The PDK used here is ASAP7 with modified .lib files: the timing, capacitance and power values were changed, while the .lef, .gds and wire RC files are unchanged. All results below are for the modified .lib, and differ from what the original PDK gives.

$ cat src/rtl/bk_divider.sv
// Sequential radix-2 restoring divider; one Brent-Kung trial subtraction per cycle.
// Optional macro BK_DIV_SIGNED_EN selects two's-complement operands (magnitude divide + sign fix-up).
module bk_divider #(
  parameter int unsigned nLayer = 5,
  localparam int unsigned N = 2 ** (nLayer - 1)
) (
  input  logic         inp_clk,
  input  logic         inp_rst,
  input  logic         inp_start,
  input  logic [N-1:0] inp_dividend,
  input  logic [N-1:0] inp_divisor,
  output logic         out_busy,
  output logic         out_done,
  output logic [N-1:0] out_quotient,
  output logic [N-1:0] out_remainder,
  output logic         out_div_by_zero
);

  localparam int unsigned W  = N + 1;
  localparam int unsigned CW = (nLayer > 1) ? nLayer - 1 : 1;

  typedef enum logic [1:0] {S_IDLE, S_CALC, S_DONE} state_t;

  state_t         state_q, state_d;
  logic [CW-1:0]  cnt_q, cnt_d;
  logic [N-1:0]   q_q, q_d;
  logic [N-1:0]   r_q, r_d;
  logic [N-1:0]   dv_q, dv_d;
  logic           busy_q, busy_d;
  logic           done_q, done_d;
  logic [N-1:0]   quot_q, quot_d;
  logic [N-1:0]   rem_q, rem_d;
  logic           dbz_q, dbz_d;
`ifdef BK_DIV_SIGNED_EN
  logic           qneg_q, qneg_d;
  logic           rneg_q, rneg_d;
`endif

  logic [W-1:0]   shifted;
  logic [N-1:0]   trial;
  logic           no_borrow;
  logic [N-1:0]   r_next;
  logic [N-1:0]   q_next;

  assign shifted = {r_q, q_q[N-1]};

  // Brent-Kung prefix carry network computing shifted - {0,D}; carry-in is 1
  always_comb begin : prefix_sub
    logic [W-1:0] b_op;
    logic [W-1:0] pg;
    logic [W-1:0] gg;
    logic [W-1:0] pp;
    int           d;
    b_op  = ~{1'b0, dv_q};
    pg    = shifted ^ b_op;
    gg    = shifted & b_op;
    pp    = pg;
    gg[0] = gg[0] | pg[0];
    for (int lvl = 0; lvl < int'(nLayer); lvl++) begin
      d = 1 << lvl;
      for (int i = 0; i < int'(W); i++) begin
        if (((i + 1) % (2 * d)) == 0) begin
          gg[i] = gg[i] | (pp[i] & gg[i-d]);
          pp[i] = pp[i] & pp[i-d];
        end
      end
    end
    for (int lvl = int'(nLayer) - 2; lvl >= 0; lvl--) begin
      d = 1 << lvl;
      for (int i = 0; i < int'(W); i++) begin
        if (i >= 2 * d && ((i + 1) % (2 * d)) == d) begin
          gg[i] = gg[i] | (pp[i] & gg[i-d]);
          pp[i] = pp[i] & pp[i-d];
        end
      end
    end
    trial     = pg[N-1:0] ^ {gg[N-2:0], 1'b1};
    no_borrow = gg[W-1];
  end

  assign r_next = no_borrow ? trial : shifted[N-1:0];
  assign q_next = {q_q[N-2:0], no_borrow};

  // Next-state and output logic
  always_comb begin
    state_d = state_q;
    cnt_d   = cnt_q;
    q_d     = q_q;
    r_d     = r_q;
    dv_d    = dv_q;
    busy_d  = busy_q;
    done_d  = 1'b0;
    quot_d  = quot_q;
    rem_d   = rem_q;
    dbz_d   = dbz_q;
`ifdef BK_DIV_SIGNED_EN
    qneg_d  = qneg_q;
    rneg_d  = rneg_q;
`endif
    unique case (state_q)
      S_IDLE, S_DONE: begin
        state_d = S_IDLE;
        if (inp_start) begin
          cnt_d = '0;
          r_d   = '0;
`ifdef BK_DIV_SIGNED_EN
          q_d    = inp_dividend[N-1] ? N'(-inp_dividend) : inp_dividend;
          dv_d   = inp_divisor[N-1] ? N'(-inp_divisor) : inp_divisor;
          qneg_d = inp_dividend[N-1] ^ inp_divisor[N-1];
          rneg_d = inp_dividend[N-1];
`else
          q_d  = inp_dividend;
          dv_d = inp_divisor;
`endif
          if (inp_divisor == '0) begin
            state_d = S_DONE;
            done_d  = 1'b1;
            quot_d  = '1;
            rem_d   = inp_dividend;
            dbz_d   = 1'b1;
          end else begin
            state_d = S_CALC;
            busy_d  = 1'b1;
          end
        end
      end
      S_CALC: begin
        q_d   = q_next;
        r_d   = r_next;
        cnt_d = cnt_q + CW'(1);
        if (cnt_q == CW'(N - 1)) begin
          state_d = S_DONE;
          busy_d  = 1'b0;
          done_d  = 1'b1;
          dbz_d   = 1'b0;
`ifdef BK_DIV_SIGNED_EN
          quot_d = qneg_q ? N'(-q_next) : q_next;
          rem_d  = rneg_q ? N'(-r_next) : r_next;
`else
          quot_d = q_next;
          rem_d  = r_next;
`endif
        end
      end
      default: state_d = S_IDLE;
    endcase
  end

  always_ff @(posedge inp_clk) begin
    if (inp_rst) begin
      state_q <= S_IDLE;
      cnt_q   <= '0;
      q_q     <= '0;
      r_q     <= '0;
      dv_q    <= '0;
      busy_q  <= 1'b0;
      done_q  <= 1'b0;
      quot_q  <= '0;
      rem_q   <= '0;
      dbz_q   <= 1'b0;
`ifdef BK_DIV_SIGNED_EN
      qneg_q  <= 1'b0;
      rneg_q  <= 1'b0;
`endif
    end else begin
      state_q <= state_d;
      cnt_q   <= cnt_d;
      q_q     <= q_d;
      r_q     <= r_d;
      dv_q    <= dv_d;
      busy_q  <= busy_d;
      done_q  <= done_d;
      quot_q  <= quot_d;
      rem_q   <= rem_d;
      dbz_q   <= dbz_d;
`ifdef BK_DIV_SIGNED_EN
      qneg_q  <= qneg_d;
      rneg_q  <= rneg_d;
`endif
    end
  end

  assign out_busy        = busy_q;
  assign out_done        = done_q;
  assign out_quotient    = quot_q;
  assign out_remainder   = rem_q;
  assign out_div_by_zero = dbz_q;

endmodule

$ cat config.mk
export PLATFORM = asap7
export DESIGN_NAME = bk_divider
export DESIGN_NICKNAME = d
export VERILOG_FILES = /design/src/rtl/bk_divider.sv
export SDC_FILE = /design/constraint.sdc
export NUM_CORES = 1
export LEC_CHECK = 0
export ABC_AREA = 1
export BC_NLDM_LIB_FILES = /design/modified/asap7sc7p5t_AO_RVT_FF_nldm_211120.lib /design/modified/asap7sc7p5t_INVBUF_RVT_FF_nldm_220122.lib /design/modified/asap7sc7p5t_OA_RVT_FF_nldm_211120.lib /design/modified/asap7sc7p5t_SIMPLE_RVT_FF_nldm_211120.lib /design/modified/asap7sc7p5t_SEQ_RVT_FF_nldm_220123.lib
export BUFFER_PORTS_ARGS = -buffer_cell BUFx2_ASAP7_75t_R
export CORE_ASPECT_RATIO = 0.5
export CORE_MARGIN = 1
export CORE_UTILIZATION = 65
export CORNER = BC
export CTS_BUF_LIST = BUFx8_ASAP7_75t_R
export DETAILED_ROUTE_END_ITERATION = 16
export PLACE_DENSITY_LB_ADDON = 0.25
export SETUP_SLACK_MARGIN = 30.0
export SLEW_MARGIN = 15
export SYNTH_ARGS = -nofsm -noshare
export SYNTH_HDL_FRONTEND = slang
export SYNTH_SLANG_ARGS = --single-unit
export TNS_END_PERCENT = 10
$ cat constraint.sdc
# times in ps, capacitances in fF
create_clock -name inp_clk -period 640 [get_ports inp_clk]
set_input_delay 128 -clock inp_clk [delete_from_list [all_inputs] [get_ports inp_clk]]
set_output_delay 128 -clock inp_clk [all_outputs]
set_load 5 [all_outputs]
$ cat asap7_excerpts/config.mk
# Excerpt of asap7/config.mk
# A value set with ?= is a default, which the design's own settings replace.
export DONT_USE_CELLS          = *x1p*_ASAP7* *xp*_ASAP7*
export DONT_USE_CELLS          += SDF* ICG*
export IO_PLACER_H             ?= M4
export IO_PLACER_V             ?= M5
export PLACE_DENSITY ?= 0.60
export MIN_ROUTING_LAYER       ?= M2
export MIN_CLK_ROUTING_LAYER   ?= M4
export MAX_ROUTING_LAYER       ?= M7
$ cat asap7_excerpts/tech.lef
# Excerpt of asap7/lef/asap7_tech_1x_201209.lef
LAYER M2
  TYPE ROUTING ;
  DIRECTION HORIZONTAL ;
  WIDTH 0.018 ;
  PITCH 0.045 0.036 ;
END M2
LAYER M3
  TYPE ROUTING ;
  DIRECTION VERTICAL ;
  PITCH 0.036 ;
  WIDTH 0.018 ;
END M3
LAYER M4
  TYPE ROUTING ;
  DIRECTION HORIZONTAL ;
  PITCH 0.048 ;
  WIDTH 0.024 ;
END M4
LAYER M5
  TYPE ROUTING ;
  DIRECTION VERTICAL ;
  PITCH 0.048 ;
  WIDTH 0.024 ;
END M5
LAYER M6
  TYPE ROUTING ;
  DIRECTION HORIZONTAL ;
  PITCH 0.064 ;
  WIDTH 0.032 ;
END M6
LAYER M7
  TYPE ROUTING ;
  DIRECTION VERTICAL ;
  PITCH 0.064 ;
  WIDTH 0.032 ;
  TYPE ROUTING ;
  DIRECTION VERTICAL ;
END M7
# Excerpt of asap7/lef/asap7sc7p5t_28_R_1x_220121a.lef
SITE asap7sc7p5t
  CLASS CORE ;
  SIZE 0.054 BY 0.270 ;
END asap7sc7p5t
$ cat asap7_excerpts/setRC.tcl
# Excerpt of asap7/setRC.tcl
# kohm/um and fF/um, for estimates until the routed wires are extracted.
set_layer_rc -layer M2 -resistance 4.62311E-02 -capacitance 1.84542E-01
set_layer_rc -layer M3 -resistance 3.63251E-02 -capacitance 1.53955E-01
set_layer_rc -layer M4 -resistance 2.03083E-02 -capacitance 1.89434E-01
set_layer_rc -layer M5 -resistance 1.93005E-02 -capacitance 1.71593E-01
set_layer_rc -layer M6 -resistance 1.18619E-02 -capacitance 1.76146E-01
set_layer_rc -layer M7 -resistance 1.25311E-02 -capacitance 1.47030E-01
set_wire_rc -signal -resistance 3.23151E-02 -capacitance 1.73323E-01
set_wire_rc -clock -resistance 5.13971E-02 -capacitance 1.44549E-01
$ cat asap7_excerpts/modified/cells.lib
/* Modified .lib (not the original ASAP7 values) */
/* An excerpt, not the whole library; the values are the modified ones that the flow read. It holds,
   for a selection of cell families, the type with the most instances after synthesis (run 1). Some
   cells of the worst setup path after synthesis (run 1) are included. Delay tables are given for
   some arcs of that path, cut to the rows and columns near its slews and loads. Further tables are
   examples, with their first few index points only. Units and nominal conditions, the same in each
   file, are given once. Other cells, attributes and tables are omitted. */
/* /design/modified/asap7sc7p5t_AO_RVT_FF_nldm_211120.lib (modified) */
library (asap7sc7p5t_AO_RVT_FF_nldm_211120) {
  delay_model : table_lookup;
  capacitive_load_unit (1,ff);
  leakage_power_unit : "1pW";
  time_unit : "1ps";
  voltage_unit : "1V";
  nom_voltage : 0.77;
  lu_table_template (delay_template_7x7_x1) {
    variable_1 : input_net_transition;
    variable_2 : total_output_net_capacitance;
  }
  power_lut_template (power_template_7x7_x1) {
    variable_1 : input_transition_time;
    variable_2 : total_output_net_capacitance;
  }
  cell (AO21x1_ASAP7_75t_R) {
    area : 0.08748;
    pin (Y) {
      direction : output;
      function : "(A1 * A2) + (B)";
      timing () {
        related_pin : "A1";
        timing_sense : positive_unate;
        timing_type : combinational;
        cell_rise (delay_template_7x7_x1) {
          index_1 ("10, 20, 40, 80");
          index_2 ("2.88, 5.76, 11.52");
          values ( \
            "18.3452, 25.5609, 39.7863", \
            "19.7886, 27.0414, 41.2813", \
            "21.7519, 29.08, 43.3916", \
            "24.4852, 31.8323, 46.1636" \
          );
        }
      }
    }
    pin (A1) {
      direction : input;
      capacitance : 0.620008;
      rise_capacitance : 0.620008;
      fall_capacitance : 0.611597;
    }
    pin (A2) {
      direction : input;
      capacitance : 0.634173;
      rise_capacitance : 0.634173;
      fall_capacitance : 0.634001;
    }
    pin (B) {
      direction : input;
      capacitance : 0.634463;
      rise_capacitance : 0.626818;
      fall_capacitance : 0.634463;
    }
  }
  cell (AOI21x1_ASAP7_75t_R) {
    area : 0.11664;
    leakage_power () {
      value : 188.247;
    }
    pin (Y) {
      direction : output;
      function : "(!A1 * !B) + (!A2 * !B)";
      internal_power () {
        related_pin : "B";
        when : "(!A1 * !A2)";
        rise_power (power_template_7x7_x1) {
          index_1 ("5, 10, 20");
          index_2 ("0.36, 0.72, 1.44");
          values ( \
            "0.22736, 0.230707, 0.234186", \
            "0.223534, 0.225391, 0.228667", \
            "0.226505, 0.22717, 0.228362" \
          );
        }
      }
    }
    pin (A1) {
      direction : input;
      capacitance : 1.23979;
      rise_capacitance : 1.22328;
      fall_capacitance : 1.23979;
    }
    pin (A2) {
      direction : input;
      capacitance : 1.08977;
      rise_capacitance : 1.08884;
      fall_capacitance : 1.08977;
    }
    pin (B) {
      direction : input;
      capacitance : 1.24162;
      rise_capacitance : 1.24162;
      fall_capacitance : 1.23913;
    }
  }
}
/* /design/modified/asap7sc7p5t_INVBUF_RVT_FF_nldm_220122.lib (modified) */
library (asap7sc7p5t_INVBUF_RVT_FF_nldm_211120) {
  lu_table_template (delay_template_7x7_x1) {
    variable_1 : input_net_transition;
    variable_2 : total_output_net_capacitance;
  }
  cell (BUFx2_ASAP7_75t_R) {
    area : 0.0729;
    leakage_power () {
      value : 213.967;
    }
    pin (Y) {
      direction : output;
      function : "A";
      timing () {
        related_pin : "A";
        timing_sense : positive_unate;
        timing_type : combinational;
        cell_rise (delay_template_7x7_x1) {
          index_1 ("5, 10");
          index_2 ("1.44, 2.88");
          values ( \
            "11.8064, 13.9341", \
            "13.225, 15.3473" \
          );
        }
      }
    }
    pin (A) {
      direction : input;
      capacitance : 0.525108;
      rise_capacitance : 0.525108;
      fall_capacitance : 0.524802;
    }
  }
  cell (INVx1_ASAP7_75t_R) {
    area : 0.04374;
    leakage_power () {
      value : 45.3365;
    }
    pin (Y) {
      direction : output;
      function : "!A";
    }
    pin (A) {
      direction : input;
      capacitance : 0.881994;
      rise_capacitance : 0.881945;
      fall_capacitance : 0.881994;
    }
  }
  cell (INVx2_ASAP7_75t_R) {
    area : 0.05832;
    pin (Y) {
      direction : output;
      function : "!A";
      timing () {
        related_pin : "A";
        timing_sense : negative_unate;
        timing_type : combinational;
        cell_fall (delay_template_7x7_x1) {
          index_1 ("20, 40, 80");
          index_2 ("5.76, 11.52, 23.04");
          values ( \
            "17.1227, 25.4225, 41.5787", \
            "22.2354, 32.6512, 49.4324", \
            "28.5433, 42.7809, 63.9293" \
          );
        }
      }
    }
    pin (A) {
      direction : input;
      capacitance : 1.70338;
      rise_capacitance : 1.70214;
      fall_capacitance : 1.70338;
    }
  }
}
/* /design/modified/asap7sc7p5t_OA_RVT_FF_nldm_211120.lib (modified) */
library (asap7sc7p5t_OA_RVT_FF_nldm_211120) {
  lu_table_template (delay_template_7x7_x1) {
    variable_1 : input_net_transition;
    variable_2 : total_output_net_capacitance;
  }
  cell (OA21x2_ASAP7_75t_R) {
    area : 0.10206;
    leakage_power () {
      value : 346.891;
    }
    pin (Y) {
      direction : output;
      function : "(A1 * B) + (A2 * B)";
    }
    pin (A1) {
      direction : input;
      capacitance : 0.537971;
      rise_capacitance : 0.530804;
      fall_capacitance : 0.537971;
    }
    pin (A2) {
      direction : input;
      capacitance : 0.564186;
      rise_capacitance : 0.564186;
      fall_capacitance : 0.564126;
    }
    pin (B) {
      direction : input;
      capacitance : 0.553599;
      rise_capacitance : 0.553599;
      fall_capacitance : 0.547449;
    }
  }
  cell (OAI21x1_ASAP7_75t_R) {
    area : 0.11664;
    pin (Y) {
      direction : output;
      function : "(!A1 * !A2) + (!B)";
      timing () {
        related_pin : "A1";
        timing_sense : negative_unate;
        timing_type : combinational;
        cell_rise (delay_template_7x7_x1) {
          index_1 ("10, 20, 40, 80");
          index_2 ("0.72, 1.44");
          values ( \
            "11.5032, 13.8794", \
            "14.6688, 17.6079", \
            "18.9733, 22.7963", \
            "25.0775, 30.0205" \
          );
        }
      }
    }
    pin (A1) {
      direction : input;
      capacitance : 1.07811;
      rise_capacitance : 1.07811;
      fall_capacitance : 1.06568;
    }
    pin (A2) {
      direction : input;
      capacitance : 0.93866;
      rise_capacitance : 0.937521;
      fall_capacitance : 0.93866;
    }
    pin (B) {
      direction : input;
      capacitance : 1.19963;
      rise_capacitance : 1.19909;
      fall_capacitance : 1.19963;
    }
  }
}
/* /design/modified/asap7sc7p5t_SIMPLE_RVT_FF_nldm_211120.lib (modified) */
library (asap7sc7p5t_SIMPLE_RVT_FF_nldm_250407) {
  lu_table_template (delay_template_7x7) {
    variable_1 : input_net_transition;
    variable_2 : total_output_net_capacitance;
  }
  power_lut_template (power_template_7x7) {
    variable_1 : input_transition_time;
    variable_2 : total_output_net_capacitance;
  }
  cell (AND2x2_ASAP7_75t_R) {
    area : 0.08748;
    pin (Y) {
      direction : output;
      function : "(A * B)";
      timing () {
        related_pin : "A";
        timing_sense : positive_unate;
        timing_type : combinational;
        cell_rise (delay_template_7x7) {
          index_1 ("10, 20");
          index_2 ("5.76, 11.52");
          values ( \
            "25.167, 34.0374", \
            "27.152, 36.0348" \
          );
        }
      }
    }
    pin (A) {
      direction : input;
      capacitance : 0.656011;
      rise_capacitance : 0.656011;
      fall_capacitance : 0.642914;
    }
    pin (B) {
      direction : input;
      capacitance : 0.669333;
      rise_capacitance : 0.668321;
      fall_capacitance : 0.669333;
    }
  }
  cell (AND3x1_ASAP7_75t_R) {
    area : 0.08748;
    cell_leakage_power : 133.478;
    leakage_power () {
      value : 133.478;
    }
    pin (Y) {
      direction : output;
      function : "(A * B * C)";
    }
    pin (A) {
      direction : input;
      capacitance : 0.757854;
      rise_capacitance : 0.75681;
      fall_capacitance : 0.757854;
    }
    pin (B) {
      direction : input;
      capacitance : 0.710439;
      rise_capacitance : 0.710439;
      fall_capacitance : 0.69748;
    }
    pin (C) {
      direction : input;
      capacitance : 0.748684;
      rise_capacitance : 0.748684;
      fall_capacitance : 0.734834;
    }
  }
  cell (FAx1_ASAP7_75t_R) {
    area : 0.20412;
    cell_leakage_power : 210.874;
    leakage_power () {
      value : 210.874;
    }
    pin (CON) {
      direction : output;
      function : "(!A * !B) + (!A * !CI) + (!B * !CI)";
      timing () {
        related_pin : "A";
        timing_sense : negative_unate;
        timing_type : combinational;
        cell_rise (delay_template_7x7) {
          index_1 ("5, 10, 20");
          index_2 ("0.72, 1.44, 2.88");
          values ( \
            "15.0293, 19.0738, 27.0739", \
            "16.4784, 20.5365, 28.5603", \
            "19.1292, 23.1871, 31.2312" \
          );
        }
      }
    }
    pin (SN) {
      direction : output;
      function : "(A * B * !CI) + (A * !B * CI) + (!A * B * CI) + (!A * !B * !CI)";
    }
    pin (A) {
      direction : input;
      capacitance : 2.04328;
      rise_capacitance : 2.04328;
      fall_capacitance : 2.0414;
    }
    pin (B) {
      direction : input;
      capacitance : 2.24198;
      rise_capacitance : 2.23871;
      fall_capacitance : 2.24198;
    }
    pin (CI) {
      direction : input;
      capacitance : 1.65129;
      rise_capacitance : 1.64904;
      fall_capacitance : 1.65129;
    }
  }
  cell (NAND2x1_ASAP7_75t_R) {
    area : 0.08748;
    cell_leakage_power : 143.125;
    leakage_power () {
      value : 143.125;
    }
    pin (Y) {
      direction : output;
      function : "(!A) + (!B)";
    }
    pin (A) {
      direction : input;
      capacitance : 1.0574;
      rise_capacitance : 1.0574;
      fall_capacitance : 1.0244;
    }
    pin (B) {
      direction : input;
      capacitance : 1.05894;
      rise_capacitance : 1.05736;
      fall_capacitance : 1.05894;
    }
  }
  cell (NAND2x2_ASAP7_75t_R) {
    area : 0.1458;
    pin (Y) {
      direction : output;
      function : "(!A) + (!B)";
      timing () {
        related_pin : "B";
        timing_sense : negative_unate;
        timing_type : combinational;
        cell_fall (delay_template_7x7) {
          index_1 ("10, 20, 40");
          index_2 ("1.44, 2.88, 5.76");
          values ( \
            "7.98436, 10.3166, 14.1419", \
            "9.65648, 12.7358, 17.62", \
            "11.5481, 15.6624, 22.1509" \
          );
        }
      }
    }
    pin (A) {
      direction : input;
      capacitance : 2.05711;
      rise_capacitance : 2.05711;
      fall_capacitance : 1.99547;
    }
    pin (B) {
      direction : input;
      capacitance : 2.17732;
      rise_capacitance : 2.17359;
      fall_capacitance : 2.17732;
    }
  }
  cell (NOR2x1_ASAP7_75t_R) {
    area : 0.08748;
    cell_leakage_power : 72.0205;
    leakage_power () {
      value : 72.0205;
    }
    pin (Y) {
      direction : output;
      function : "(!A * !B)";
      timing () {
        related_pin : "A";
        timing_sense : negative_unate;
        timing_type : combinational;
        cell_rise (delay_template_7x7) {
          index_1 ("5, 10");
          index_2 ("0.72, 1.44");
          values ( \
            "6.0407, 7.72253", \
            "7.12574, 8.86125" \
          );
        }
      }
      internal_power () {
        related_pin : "B";
        rise_power (power_template_7x7) {
          index_1 ("5, 10, 20");
          index_2 ("0.72, 1.44, 2.88");
          values ( \
            "0.349666, 0.357747, 0.364246", \
            "0.340682, 0.347383, 0.356215", \
            "0.339094, 0.342494, 0.348127" \
          );
        }
      }
    }
    pin (A) {
      direction : input;
      capacitance : 1.22017;
      rise_capacitance : 1.17908;
      fall_capacitance : 1.22017;
    }
    pin (B) {
      direction : input;
      capacitance : 1.23669;
      rise_capacitance : 1.23669;
      fall_capacitance : 1.2345;
    }
  }
  cell (OR4x1_ASAP7_75t_R) {
    area : 0.10206;
    cell_leakage_power : 176.188;
    leakage_power () {
      value : 176.188;
    }
    pin (Y) {
      direction : output;
      function : "(A) + (B) + (C) + (D)";
      timing () {
        related_pin : "A";
        timing_sense : positive_unate;
        timing_type : combinational;
        cell_rise (delay_template_7x7) {
          index_1 ("5, 10");
          index_2 ("0.72, 1.44, 2.88");
          values ( \
            "9.76703, 11.7837, 15.5657", \
            "11.1626, 13.1816, 16.9747" \
          );
        }
      }
    }
    pin (A) {
      direction : input;
      capacitance : 0.854009;
      rise_capacitance : 0.854009;
      fall_capacitance : 0.851994;
    }
    pin (B) {
      direction : input;
      capacitance : 0.797739;
      rise_capacitance : 0.782787;
      fall_capacitance : 0.797739;
    }
    pin (C) {
      direction : input;
      capacitance : 0.796034;
      rise_capacitance : 0.779566;
      fall_capacitance : 0.796034;
    }
    pin (D) {
      direction : input;
      capacitance : 0.819576;
      rise_capacitance : 0.801671;
      fall_capacitance : 0.819576;
    }
  }
  cell (XNOR2x2_ASAP7_75t_R) {
    area : 0.16038;
    cell_leakage_power : 226.917;
    leakage_power () {
      value : 226.917;
    }
    pin (Y) {
      direction : output;
      function : "(A * B) + (!A * !B)";
      timing () {
        related_pin : "A";
        timing_sense : non_unate;
        timing_type : combinational;
        cell_rise (delay_template_7x7) {
          index_1 ("5, 10");
          index_2 ("1.44, 2.88, 5.76");
          values ( \
            "17.2103, 19.0922, 22.471", \
            "18.1693, 20.0557, 23.4311" \
          );
        }
      }
    }
    pin (A) {
      direction : input;
      capacitance : 1.28787;
      rise_capacitance : 1.28024;
      fall_capacitance : 1.28787;
    }
    pin (B) {
      direction : input;
      capacitance : 1.20706;
      rise_capacitance : 1.20706;
      fall_capacitance : 1.09268;
    }
  }
}
/* /design/modified/asap7sc7p5t_SEQ_RVT_FF_nldm_220123.lib (modified) */
library (asap7sc7p5t_SEQ_RVT_FF_nldm_220123) {
  lu_table_template (delay_template_7x7) {
    variable_1 : input_net_transition;
    variable_2 : total_output_net_capacitance;
  }
  power_lut_template (passive_power_template_7x1) {
    variable_1 : input_transition_time;
  }
  cell (DFFHQNx1_ASAP7_75t_R) {
    area : 0.2916;
    leakage_power () {
      value : 229.061;
    }
    pin (QN) {
      direction : output;
      function : "IQN";
      timing () {
        related_pin : "CLK";
        timing_sense : non_unate;
        timing_type : rising_edge;
        cell_rise (delay_template_7x7) {
          index_1 ("5, 10");
          index_2 ("0.72, 1.44, 2.88");
          values ( \
            "34.7675, 38.1988, 43.8089", \
            "36.3876, 39.7779, 45.3944" \
          );
        }
      }
    }
    pin (CLK) {
      direction : input;
      capacitance : 0.615972;
      rise_capacitance : 0.61059;
      fall_capacitance : 0.615972;
      internal_power () {
        when : "(!D * !QN)";
        fall_power (passive_power_template_7x1) {
          index_1 ("5, 10, 20");
          values ( \
            "0.554753, 0.550275, 0.54629" \
          );
        }
      }
    }
    pin (D) {
      direction : input;
      capacitance : 0.733193;
      rise_capacitance : 0.733193;
      fall_capacitance : 0.730722;
    }
    ff (IQN,IQNN) {
      clocked_on : "CLK";
      next_state : "!D";
    }
  }
}
The following results are with the modified .lib, not the original.
; Yosys cells after proc, flatten, opt, wreduce, memory -nomap -nowiden
; Cells that the tools add are included.
[totals]
reg_bits = 89
output_inout_bits = 35
[op_classes]
add_sub_neg = 1
n_eq_ne = 7
n_mux = 30
n_bitwise = 70
n_reduce_logical = 8
[op_table]
columns = cell, count
row1 = 16-bit 2-to-1 mux, 9
row2 = 16-bit case mux with 2 select lines, 4
row3 = 1-bit AND, 38
row4 = 1-bit bitwise OR, 28
row5 = 17-bit AND, 1
row6 = 16-bit inverter with 17-bit output, 1
row7 = 17-bit bitwise XOR, 1
row8 = 16-bit logical NOT, 1
row9 = 16-bit bitwise XOR, 1
row10 = 1-bit 2-to-1 mux, 8
row11 = "2-bit inequality test, second input constant", 4
row12 = 4-bit case mux with 2 select lines, 1
row13 = 4-bit AND reduction, 2
row14 = 2-bit 2-to-1 mux, 3
row15 = 1-bit case mux with 2 select lines, 3
row16 = "4-bit by 1-bit adder with 4-bit output, second input constant", 1
row17 = "4-bit == test, second input constant", 1
row18 = 4-bit 2-to-1 mux, 1
row19 = 2-bit case mux with 2 select lines, 1
row20 = 2-bit AND reduction, 2
row21 = "2-bit by 1-bit == test with 1-bit output, second input constant", 1
row22 = "2-bit == test, second input constant", 1
row23 = 2-bit logical NOT, 1
row24 = 2-bit nonzero test, 1
row25 = 2-bit OR reduction, 1

; Longest topological paths before layout
; Gate-level depths: netlist (run 1).
[logic_depth]
word_depth = 19
ltp_mapped = 16

; Worst setup path after synthesis (run 1)
; No wires, ideal clock.
[synth_timing]
kind = input port to flip-flop
startpoint = input inp_divisor[8]
endpoint = register rem_q[10], in the netlist out_remainder[10]
setup_ps = 12.7
t_arrival_ps = 298.9
path_slack_ps = 328.5
stages = 8
path_cell_list = NOR2x1 -> AND5x1 -> AND2x2 -> AO21x1 -> NAND2x2 -> NOR2x1 -> INVx2 -> OAI21x1
[synth_between]
elab_chain_len = 3
[synth_lines]
columns = item, line_no
row1 = from (decl), 11  ; input logic [N-1:0] inp_divisor,
row2 = 16-bit logical NOT, 115  ; if (inp_divisor == '0) begin
row3 = 2-bit inequality test (no line), --
row4 = 4-bit AND reduction (no line), --
row5 = to (signal assigned), 174  ; rem_q <= rem_d;
row6 = to (decl), 32  ; logic [N-1:0] rem_q, rem_d;
; Every way passes these cells.
; A chain may end at the register's enable or synchronous reset.

; Worst setup path in the final report (run 1)
[layout_timing]
startpoint = register state_q[0]
endpoint = register rem_q[7], in the netlist out_remainder[7]
[layout_between]
elab_chain_len = 4
elab_cells_between_ends = 10
[layout_lines]
columns = item, line_no
row1 = from (decl), 24  ; state_t state_q, state_d;
row2 = from (signal assigned), 166  ; state_q <= state_d;
row3 = 2-bit == test / 2-bit logical NOT (equally long branches), 100  ; unique case (state_q)
row4 = 2-bit OR reduction, 100
row5 = 2-bit inequality test (no line) / 2-bit nonzero test (equally long branches), --
row6 = 4-bit AND reduction (no line), --
; Several ways; a longest one is shown, not always the timed one.

; The excerpt's cells in the synthesized netlist (run 1)
[synth_cells_by_type]
columns = cell_type, count, area_um2
row1 = DFFHQNx1, 89, 25.952
row2 = INVx1, 83, 3.630
row3 = NOR2x1, 56, 4.899
row4 = AOI21x1, 52, 6.065
row5 = OA21x2, 48, 4.899
row6 = BUFx2, 35, 2.552
row7 = AO21x1, 30, 2.624
row8 = AND3x1, 25, 2.187
row9 = OAI21x1, 21, 2.449
row10 = NAND2x1, 18, 1.575
row11 = XNOR2x2, 12, 1.925
row12 = FAx1, 8, 1.633
row13 = AND2x2, 6, 0.525
row14 = OR4x1, 2, 0.204
row15 = INVx2, 2, 0.117
row16 = NAND2x2, 1, 0.146
row17 = other types (26), 93, 13.239
row18 = all cells, 581, 74.620

; Cell delays on the worst setup path before layout (run 1)
; No wires, ideal clock.
[synth_launch]
kind = input port to flip-flop
port_arrival_ps = 128.0
[synth_path_arcs]
columns = cell_type, arc, edge_in_out, in_slew_ps, fanout, load_fF, arc_delay_ps
row1 = NOR2x1, A to Y, fall to rise, 0.0, 1, 0.60, 4.7
row2 = AND5x1, D to Y, rise to rise, 5.6, 2, 1.28, 34.3
row3 = AND2x2, A to Y, rise to rise, 17.4, 10, 7.43, 29.2
row4 = AO21x1, A1 to Y, rise to rise, 29.0, 2, 3.26, 21.6
row5 = NAND2x2, B to Y, rise to fall, 21.2, 7, 4.82, 16.3
row6 = NOR2x1, B to Y, fall to rise, 21.4, 9, 5.33, 20.4
row7 = INVx2, A to Y, rise to fall, 31.3, 9, 9.59, 26.3
row8 = OAI21x1, A1 to Y, fall to rise, 35.4, 1, 0.73, 18.0
[synth_path_end]
t_arrival_ps = 298.9
t_required_ps = 627.3
path_slack_ps = 328.5

The following results are with the modified .lib, not the original.
==> key figures, run 1 <==
Synthesis
  • Library cells used by synthesis: 42
  • Top cells by area, synth: DFFHQNx1_ASAP7_75t_R, AOI21x1_ASAP7_75t_R, NOR2x1_ASAP7_75t_R
  • Most frequent cell after synthesis: DFFHQNx1_ASAP7_75t_R
  • Most instantiated cells after synthesis: DFFHQNx1_ASAP7_75t_R, INVx1_ASAP7_75t_R, NOR2x1_ASAP7_75t_R
  • Net count after synthesis: ~620
  • Synthesis warning total: 1
  • Post-synthesis cell count: just under 600
  • Avg Cell Area, Syn: between 0.1 and 0.15 um2
  • Post-Syn Area: ~75 um2
  • Area share of the largest cell type after synthesis: between 30% and 40%
  • Top FF cell, synth: DFFHQNx1_ASAP7_75t_R
  • Fraction of registers with async set or reset after synthesis: 0%
  • Synth area leader: DFFHQNx1_ASAP7_75t_R
  • Sequential fraction of the synthesis area: 34.8%
  • Yosys reg bits: between 80 and 90

Drt
  • WL/cell: just under 2 um
  • Via count: approximately 4900
  • Number of DRC markers in iteration 0: 163
  • Routed via count divided by cell count: around 7.3
  • Post-detailed-routing wire length: ~1.3 mm
  • Post-route antenna net violation count: 0
  • First-pass DRT Iterations: 4
  • Drt drc: 0

Timing
  • RSZ-0062 raised after global routing: no
  • Final period demand of the worst path: between 400 and 500 ps
  • Post-route fraction of the period consumed by the critical path: roughly 69%
  • Clock Skew: between 3 and 4 ps
  • Peak Freq: about 2.3 GHz
  • Worst Slack Setup Final: around 200 ps
  • Max-slew violation total from the final report: 0
  • Total of endpoints with negative setup slack in the final report: 0
  • Headroom to the max-slew limit: between 30 and 40%
  • Actual slew at the worst max-slew pin: 223 ps
  • Accumulated negative setup slack: 0 ps
  • Final number of hold-violating endpoints: 0

Worst setup path
  • RR Endpoint: out_remainder[7]
  • Required time of the critical path: just under 700 ps
  • Startpoint of the most critical register-to-register path: state_q[0]
  • Flop2flop setup slack: 200 ps
  • CP max stage delay: 69 ps
  • Critical setup path kind: flip-flop to flip-flop
  • Maximum fanout encountered on the critical timing path: 33
  • Depth of the worst register-to-register path: 8
  • Ordered cell list for the critical path: INVx3 -> AND2x2 -> INVx5 -> AO21x2 -> NAND2x2 -> NOR2x1 -> INVx2 -> OAI21x1
  • Critical Path Source Type: flip-flop
  • Crit-path slowest cell: AND2x2_ASAP7_75t_R
  • Critical path endpoint category: flip-flop
  • Data arrival time at the worst-slack endpoint: 474 ps

Clocking
  • Post-cts repair resize count: 0
  • Number of buffers inserted by post-CTS setup repair: 0
  • Clk sink count: 89
  • Root Buffer: BUFx8_ASAP7_75t_R
  • Clock latency at the later pin of the worst-skew pair: about 38 ps
  • Clk pin slew, worst setup/hold paths: 14 ps
  • CTS tree: done
  • TritonCTS Buffers: 9
  • Number of hold buffers added after cts: 0
  • Number of buffers between clock root and the deepest sink: 2
  • Total number of H-tree levels: 3

Die
  • Top-Level Pins: 70
  • Starting density of the core: between 60 and 70%
  • Die height: 9.58 um
  • Area of the die: 164 um2
  • Placeable core region: about 110 um2
  • Die Span X: 17.2 um
  • Number of placement rows: 27

Place
  • Number of buffers added on ports: 69
  • Post-DP HPWL: approximately 990 um
  • Pre-CTS setup slack: 202 ps
  • Final Wtd Congestion: between 0.5 and 0.6

Flow run
  • Number of max-cap violations: 0

Pwr
  • Pwr/cell area: around 7000 mW/mm2
  • Worst supply voltage drop on vdd: around 2.5 mV
  • Power, Total: approximately 0.55 mW
  • Leakage power figure: around 90 nW

Global route
  • Global-route wire length before repair: 2.13 mm
  • Number of global-route vias before repair: between 4000 and 5000
  • Total global routing overflow: 0
  • Pin count of the biggest net entering global routing: 34
  • GRT Util Overall: between 10% and 20%

Cells and area
  • Total area of sequential cells: 26.0 um2
  • Antenna diodes: 0
  • Fill cells: a little under 600
  • Area occupied by multi-input gates: 40.2 um2
  • Post-layout net count: between 600 and 700
  • Fraction of layout cells with a size suffix above 1: between 30% and 40%
  • Final Core Density: between 70% and 80%
  • Area added between synthesis and finish: 6.08%

Status
  • Status: finished, final reports clean

Min path
  • Worst hold stages: 1
  • Endpoint of the worst hold-timing path: out_busy
  • Hold path startpoint: out_busy
  • Hold Crit Class: flip-flop to flip-flop
-- critical path, delay by kind of cell (launching register included) --
family / cells / cell delay [ps]
simple gates: 3 / 162
buf+inv: 3 / 134
flops: 1 / 66
compound gates: 2 / 52
-- where the power goes --
group | total [mW] | switching [mW] | internal (mW) | leakage (nW)
Sequential | 0.204 | 0.0227 | 0.181 | 22.0
Clock | 0.148 | 0.0849 | 0.0626 | 3.73
Combinational | 0.202 | 0.128 | 0.0738 | 64.4
Total | 0.554 | 0.236 | 0.318 | 90.1
-- sequential cells by signal, summed over array words and instances, names as in the netlist --
signal / flops
cnt_q: 4
dv_q: 16
out_busy: 1
out_div_by_zero: 1
out_done: 1
out_quotient: 16
out_remainder: 16
q_q: 16
r_q: 16
state_q: 2
-- metal layers --
metal  part of all wire [%]  wire, um  GRT usage, %
M7                        0         0             0
M6                        0         0             0
M5                      3.2        41          2.67
M4                       12       151          3.50
M3                       42       543          17.4
M2                       43       562          25.8
-- cell type report --
cell class                      instances  share of cell area [%]
Clock buffer                            9                    1.99
Clock inverter                          5                   0.479
Inverter                               88                    5.08
Multi-Input combinational cell        355                    50.8
Sequential cell                        89                    32.8
Tap cell                               54                    1.99
Timing Repair Buffer                   72                    6.91
-- kinds of logic (layout without fill, tap and decap cells) --
family / count (synthesis) / after routing / share of synthesized area (%)
AOI/OAI and AO/OA: 198 / 198 / 30.1
xor gates and xnor gates: 23 / 23 / 4.98
adders and majority gates: 11 / 11 / 2.72
buffers and inverters: 137 / 174 / 11.4
DFF: 89 / 89 / 34.8
and+or+nand+nor: 123 / 123 / 16.0
-- metrics by stage --
step,cells,cell area (um2),hold WS [ps]
after detailed placement,657,76.9,44.9
after CTS,671,78.9,45.4
after global routing,672,79.2,46.8
after floorplan,581,74.6,40.4
final,672,79.2,44.7
after global placement,657,76.9,44.5
-- placed cells by master, fill, tap and decap left out, types with 8 or more instances in the layout --
master / count
NAND2x1_ASAP7_75t_R: 18
XOR2x2_ASAP7_75t_R: 9
BUFx2_ASAP7_75t_R: 69
AOI21x1_ASAP7_75t_R: 52
AOI211x1_ASAP7_75t_R: 9
BUFx8_ASAP7_75t_R: 9
NOR2x1_ASAP7_75t_R: 56
OA211x2_ASAP7_75t_R: 16
AO22x1_ASAP7_75t_R: 16
NOR3x1_ASAP7_75t_R: 11
DFFHQNx1_ASAP7_75t_R: 89
OAI21x1_ASAP7_75t_R: 21
INVx1_ASAP7_75t_R: 82
OA21x2_ASAP7_75t_R: 48
AO21x1_ASAP7_75t_R: 30
FAx1_ASAP7_75t_R: 8
XNOR2x2_ASAP7_75t_R: 12
AND3x1_ASAP7_75t_R: 25
-- worst max-delay path by stage --
stage,cells past startpoint,start,end
2_1_floorplan,8,inp_divisor[8],out_remainder[10]
3_3_place_gp,8,inp_start,cnt_q[3]
3_5_place_dp,8,inp_start,cnt_q[3]
4_1_cts,8,state_q[0],cnt_q[3]
5_1_grt,8,state_q[0],out_remainder[7]
6_report,8,state_q[0],out_remainder[7]
No activity file was read; power rests on OpenSTA's default activity.
==> inputs of run 2 (changes only) <==
- CORE_UTILIZATION: 65 -> 60
- clock period: 640 -> 410 ps (I/O delays scaled with it)
The following results are with the modified .lib, not the original.
==> key figures, run 2 (same netlist as run 1, synthesis figures left out) <==
Status
  • Status: finished, final reports clean

Clocking
  • Number of buffers inserted by post-CTS setup repair: 0 (unchanged)
  • Clk pin slew, worst setup/hold paths: 14 ps (about the same)
  • Number of hold buffers added after cts: 0 (unchanged)
  • CTS tree: done
  • Total number of H-tree levels: 3 (unchanged)
  • Post-cts repair resize count: 0 (unchanged)
  • Number of buffers between clock root and the deepest sink: 2 (unchanged)
  • Root Buffer: BUFx8_ASAP7_75t_R
  • TritonCTS Buffers: 9 (unchanged)
  • Clk sink count: 89 (unchanged)
  • Clock latency at the later pin of the worst-skew pair: 40 ps (about the same)

Pwr
  • Pwr/cell area: 11100 mW/mm2 (+58%)
  • Worst supply voltage drop on vdd: 3.88 mV (+52%)
  • Leakage power figure: 90.7 nW (+0.59%)

Cells and area
  • Final cell count without fillers: 680 (+1.2%)
  • Top library cells by usage in the layout, fill and taps aside: DFFHQNx1_ASAP7_75t_R, INVx1_ASAP7_75t_R, BUFx2_ASAP7_75t_R, NOR2x1_ASAP7_75t_R, AOI21x1_ASAP7_75t_R
  • Fraction of layout cells with a size suffix above 1: 31.6% (+0.66 points)
  • Fill cells: 619 (+6.9%)
  • Post-layout instance area: 79.8 um2 (+0.85%)
  • Antenna diodes: 0 (unchanged)
  • Post-layout net count: 662 (+0.61%)
  • Most frequent standard cell in the layout excluding fill and tap cells: DFFHQNx1_ASAP7_75t_R
  • Area added between synthesis and finish: 6.98%

Timing
  • Clock Skew: 3.18 ps (+0.114 ps)
  • Max-slew violation total from the final report: 0 (unchanged)
  • Worst Slack Setup Final: 68.9 ps (-131 ps)
  • Final period demand of the worst path: 341 ps (-98.8 ps)
  • Accumulated negative setup slack: 0 ps (unchanged)
  • Peak Freq: 2.93 GHz (+29%)
  • Total of endpoints with negative setup slack in the final report: 0 (unchanged)
  • Final number of hold-violating endpoints: 0 (unchanged)
  • RSZ-0062 raised after global routing: no
  • Headroom to the max-slew limit: 53.2% (+23 points)
  • Post-route fraction of the period consumed by the critical path: 83.2% (+14 points)
  • Actual slew at the worst max-slew pin: 150 ps (-73.5 ps)

Drt
  • WL/cell: 1.92 um (-0.57%)
  • Routed via count divided by cell count: 7.24 (-0.22%)
  • Via count: 4924 (+0.96%)
  • Number of DRC markers in iteration 0: 72 (-56%)
  • Post-route antenna net violation count: 0 (unchanged)
  • Drt drc: 0 (unchanged)
  • Post-detailed-routing wire length: 1.31 mm (+0.62%)
  • First-pass DRT Iterations: 4 (unchanged)

Worst setup path
  • Critical path endpoint category: flip-flop
  • CP max stage delay: 65 ps (-4 ps)
  • Crit-path slowest cell: DFFHQNx1_ASAP7_75t_R
  • Maximum fanout encountered on the critical timing path: 18 (-45%)
  • Buf+Inv Stages, Crit Path: 3 (unchanged)
  • Critical Path Source Type: flip-flop
  • Required time of the critical path: 445 ps (-229 ps)
  • Critical setup path kind: flip-flop to flip-flop
  • Data arrival time at the worst-slack endpoint: 376 ps (-98 ps)
  • Family with the most delay on the worst path: simple AND/OR/NAND/NOR gates
  • Ordered cell list for the critical path: INVx3 -> AND2x2 -> INVx5 -> AO21x2 -> NAND2x2 -> NOR2x1 -> INVx2 -> OAI21x1
  • Flop2flop setup slack: 69 ps (-131 ps)

Die
  • Number of placement rows: 28 (+3.7%)
  • Placeable core region: 119 um2 (+7.8%)
  • Starting density of the core: 62.8% (-4.9 points)
  • Area of the die: 176 um2 (+7.0%)
  • Die Span X: 17.8 um (+3.6%)
  • Top-Level Pins: 70 (unchanged)
  • Die height: 9.89 um (+3.2%)

Min path
  • Hold Crit Class: flip-flop to flip-flop

Global route
  • Number of global-route vias before repair: 4438 (-1.7%)
  • Global-route wire length before repair: 2.12 mm (about the same)
  • Pin count of the biggest net entering global routing: 32 (-5.9%)
  • Total global routing overflow: 0 (unchanged)
  • GRT Util Overall: 9.27% (-0.82 points)

Place
  • Placed inst area: 77.4 um2 (+0.64%)
  • Post-DP HPWL: 999 um (+1.1%)
  • Pre-CTS setup slack: 65.1 ps (-136 ps)
  • Number of buffers added on ports: 69 (unchanged)
  • Number of placed instances with taps included: 664 (+1.1%)
  • Final Wtd Congestion: 0.591 (+1.1%)

Flow run
  • Number of max-cap violations: 0 (unchanged)
-- run 2: where the power goes --
group          leakage, nW  switching, mW  internal (mW)
Sequential            22.0         0.0352          0.283
Clock                 4.00          0.147          0.102
Combinational         64.7          0.202          0.116
-- run 2: worst register-to-register path, stage delays in order (launching register included) --
cell,delay [ps]
DFFHQNx1_ASAP7_75t_R,65
INVx3_ASAP7_75t_R,30
AND2x2_ASAP7_75t_R,54
INVx5_ASAP7_75t_R,12
AO21x2_ASAP7_75t_R,26
NAND2x2_ASAP7_75t_R,42
NOR2x1_ASAP7_75t_R,48
INVx2_ASAP7_75t_R,45
OAI21x1_ASAP7_75t_R,16
-- run 2: area by class of cell --
class | instances | area [um2] | area share [%]
inverters | 88 | 4.02 | 5.04
flip-flops and latches | 89 | 26.0 | 32.5
clock buffers | 9 | 1.57 | 1.97
clock inverters | 7 | 0.816 | 1.02
repair buffers | 76 | 5.64 | 7.07
multi-input cells | 355 | 40.2 | 50.3
well taps | 56 | 1.63 | 2.05
-- run 2: path summary, 6_finish.rpt --
check / endpoint / start / cells past startpoint
worst max-delay path: out_remainder[13] / state_q[0] / 8
worst min-delay path: out_busy / out_busy / 1
worst max register to register: out_remainder[13] / state_q[0] / 8
worst min register to register: out_busy / out_busy / 1
-- run 2: layer usage --
layer / vias up / track usage, % / share of wire (%) / wire (um)
M7: - / 0 / 0 / 0
M6: 0 / 0 / 0 / 0
M5: 0 / 2.35 / 3.4 / 44
M4: 55 / 3.40 / 9.7 / 127
M3: 242 / 15.3 / 42 / 542
M2: 2666 / 24.6 / 45 / 591
M1: 1961 / - / - / -
-- run 2: per-stage QoR --
stage	total power [mW]	hold slack, ps	util, %
final	0.884	42.8	67.2
after global routing	0.911	44.1	67.2
after CTS	0.886	42.9	67.2
after detailed placement	0.643	42.1	65.2
after global placement	0.641	42.1	65.2
after floorplan	0.623	40.4	-
==> inputs of run 3 (changes only) <==
- clock period: 410 -> 340 ps (I/O delays scaled with it)
The following results are with the modified .lib, not the original.
==> key figures, run 3 (same netlist as run 1, synthesis figures left out) <==
Status
  • Status: finished, final reports clean

Die
  • Area of the die: 176 um2 (unchanged)
  • Die height: 9.89 um (unchanged)
  • Top-Level Pins: 70 (unchanged)
  • Die Span X: 17.8 um (unchanged)
  • Starting density of the core: 62.8% (unchanged)
  • Number of placement rows: 28 (unchanged)
  • Placeable core region: 119 um2 (unchanged)

Drt
  • Post-detailed-routing wire length: 1.36 mm (+3.8%)
  • Post-route antenna net violation count: 0 (unchanged)
  • Via count: 5063 (+2.8%)
  • Routed via count divided by cell count: 7.31 (+0.89%)
  • First-pass DRT Iterations: 4 (unchanged)
  • Number of DRC markers in iteration 0: 143 (+99%)
  • Drt drc: 0 (unchanged)
  • WL/cell: 1.96 um (+1.9%)

Cells and area
  • Fill cells: 625 (+0.97%)
  • Most frequent standard cell in the layout excluding fill and tap cells: DFFHQNx1_ASAP7_75t_R
  • Area added between synthesis and finish: 8.27%
  • Fraction of layout cells with a size suffix above 1: 33.0% (+1.4 points)
  • Post-layout net count: 676 (+2.1%)
  • Top library cells by usage in the layout, fill and taps aside: DFFHQNx1_ASAP7_75t_R, INVx1_ASAP7_75t_R, BUFx2_ASAP7_75t_R, NOR2x1_ASAP7_75t_R, AOI21x1_ASAP7_75t_R
  • Antenna diodes: 0 (unchanged)

Place
  • Number of buffers added on ports: 69 (unchanged)
  • Pre-CTS setup slack: 29.3 ps (-35.7 ps)
  • Final Wtd Congestion: 0.583 (-1.2%)
  • Post-DP HPWL: 1.03 mm (+2.6%)

Timing
  • Headroom to the max-slew limit: 63.4% (+10 points)
  • Peak Freq: 3.25 GHz (+11%)
  • Final period demand of the worst path: 307 ps (-33.8 ps)
  • Final number of hold-violating endpoints: 0 (unchanged)
  • Max-slew violation total from the final report: 0 (unchanged)
  • Accumulated negative setup slack: 0 ps (unchanged)
  • Post-route fraction of the period consumed by the critical path: 90.4% (+7.2 points)
  • Hold_ws: 42.4 ps (-0.425 ps)
  • Actual slew at the worst max-slew pin: 117 ps (-32.9 ps)
  • Clock Skew: 4.08 ps (+0.894 ps)
  • Total of endpoints with negative setup slack in the final report: 0 (unchanged)
  • Worst Slack Setup Final: 32.7 ps (-36.2 ps)
  • RSZ-0062 raised after global routing: yes

Pwr
  • Worst supply voltage drop on vdd: 4.74 mV (+22%)
  • Pwr/cell area: 13300 mW/mm2 (+20%)
  • Power, Total: 1.07 mW (+21%)
  • Leakage power figure: 93.7 nW (+3.4%)

Clocking
  • Total number of H-tree levels: 3 (unchanged)
  • Number of buffers between clock root and the deepest sink: 2 (unchanged)
  • CTS tree: done
  • Clk pin slew, worst setup/hold paths: 15 ps (about the same)
  • Root Buffer: BUFx8_ASAP7_75t_R
  • Clk sink count: 89 (unchanged)
  • TritonCTS Buffers: 9 (unchanged)
  • Clock latency at the later pin of the worst-skew pair: 39 ps (about the same)
  • Post-cts repair resize count: 0 (unchanged)
  • Number of hold buffers added after cts: 0 (unchanged)

Flow run
  • Number of max-cap violations: 0 (unchanged)

Worst setup path
  • Critical setup path kind: flip-flop to flip-flop
  • Critical path endpoint category: flip-flop
  • Maximum fanout encountered on the critical timing path: 3 (-15)
  • Data arrival time at the worst-slack endpoint: 333 ps (-43 ps)
  • Critical Path Source Type: flip-flop
  • Required time of the critical path: 366 ps (-79 ps)

Global route
  • Pin count of the biggest net entering global routing: 32 (unchanged)
  • GRT Util Overall: 9.40% (+0.12 points)
  • Number of global-route vias before repair: 4492 (+1.2%)
  • Total global routing overflow: 0 (unchanged)
  • Global-route wire length before repair: 2.15 mm (+1.4%)

Min path
  • Hold Crit Class: primary input to flip-flop
[run 3: through the flow]
| step | cells | util (%) | area, um2 |
|---|---|---|---|
| 3_5_place_dp | 673 | 65.9 | 78.3 |
| 6_report | 693 | 68.0 | 80.8 |
| 3_3_place_gp | 673 | 65.9 | 78.3 |
| 4_1_cts | 689 | 67.7 | 80.4 |
| 5_1_grt | 693 | 68.0 | 80.8 |
| 2_1_floorplan | 581 | - | 74.6 |
[run 3: timing repair]
item / 4_1_cts / 5_1_grt
pin swaps: 1 / 5
setup endpoints to repair: 2 / 15
setup buffers: 1 / 4
[run 3: cell type report]
| class | instances | area, um2 | area share (%) |
|---|---|---|---|
| well taps | 56 | 1.63 | 2.02 |
| clock buffers | 9 | 1.57 | 1.95 |
| clock inverters | 6 | 0.496 | 0.614 |
| flip-flops and latches | 89 | 26.0 | 32.1 |
| repair buffers | 90 | 6.93 | 8.57 |
| multi-input cells | 355 | 40.2 | 49.7 |
| inverters | 88 | 4.02 | 4.98 |
[run 3: report_power, final]
group / switching [mW] / leakage [nW] / internal (mW)
Sequential: 0.0419 / 22.0 / 0.341
Clock: 0.169 / 3.87 / 0.120
Combinational: 0.248 / 67.9 / 0.151
[run 3: worst paths after layout]
| kind | from | endpoint | slack [ps] | cells past startpoint |
|---|---|---|---|---|
| setup / recovery | dv_q[0] | out_remainder[15] | 33 | 16 |
| hold / removal | inp_dividend[1] | out_remainder[1] | 42 | 3 |
| setup reg to reg | dv_q[0] | out_remainder[15] | 33 | 16 |
| hold reg to reg | out_busy | out_busy | 43 | 1 |
[run 3: worst max-delay path: stages (launching register included)]
cell and delay, ps:
DFFHQNx1_ASAP7_75t_R 41, INVx1_ASAP7_75t_R 13, AND2x2_ASAP7_75t_R 20, FAx1_ASAP7_75t_R 20, BUFx3_ASAP7_75t_R 19, AO21x1_ASAP7_75t_R 14, AOI21x1_ASAP7_75t_R 17, NOR2x2_ASAP7_75t_R 13
NOR2x1_ASAP7_75t_R 11, OAI21x1_ASAP7_75t_R 12, AOI21x1_ASAP7_75t_R 14, INVx1_ASAP7_75t_R 14, FAx1_ASAP7_75t_R 23, XOR2x2_ASAP7_75t_R 21, AOI211x1_ASAP7_75t_R 12, NOR2x1_ASAP7_75t_R 14
OAI21x1_ASAP7_75t_R 13
[run 3: routing by layer]
metal	vias up	wire length, um	GRT usage [%]
M1	1987	-	-
M2	2717	591	24.6
M3	308	581	16.2
M4	51	145	2.96
M5	0	39	2.16
M6	0	0	0
M7	-	0	0
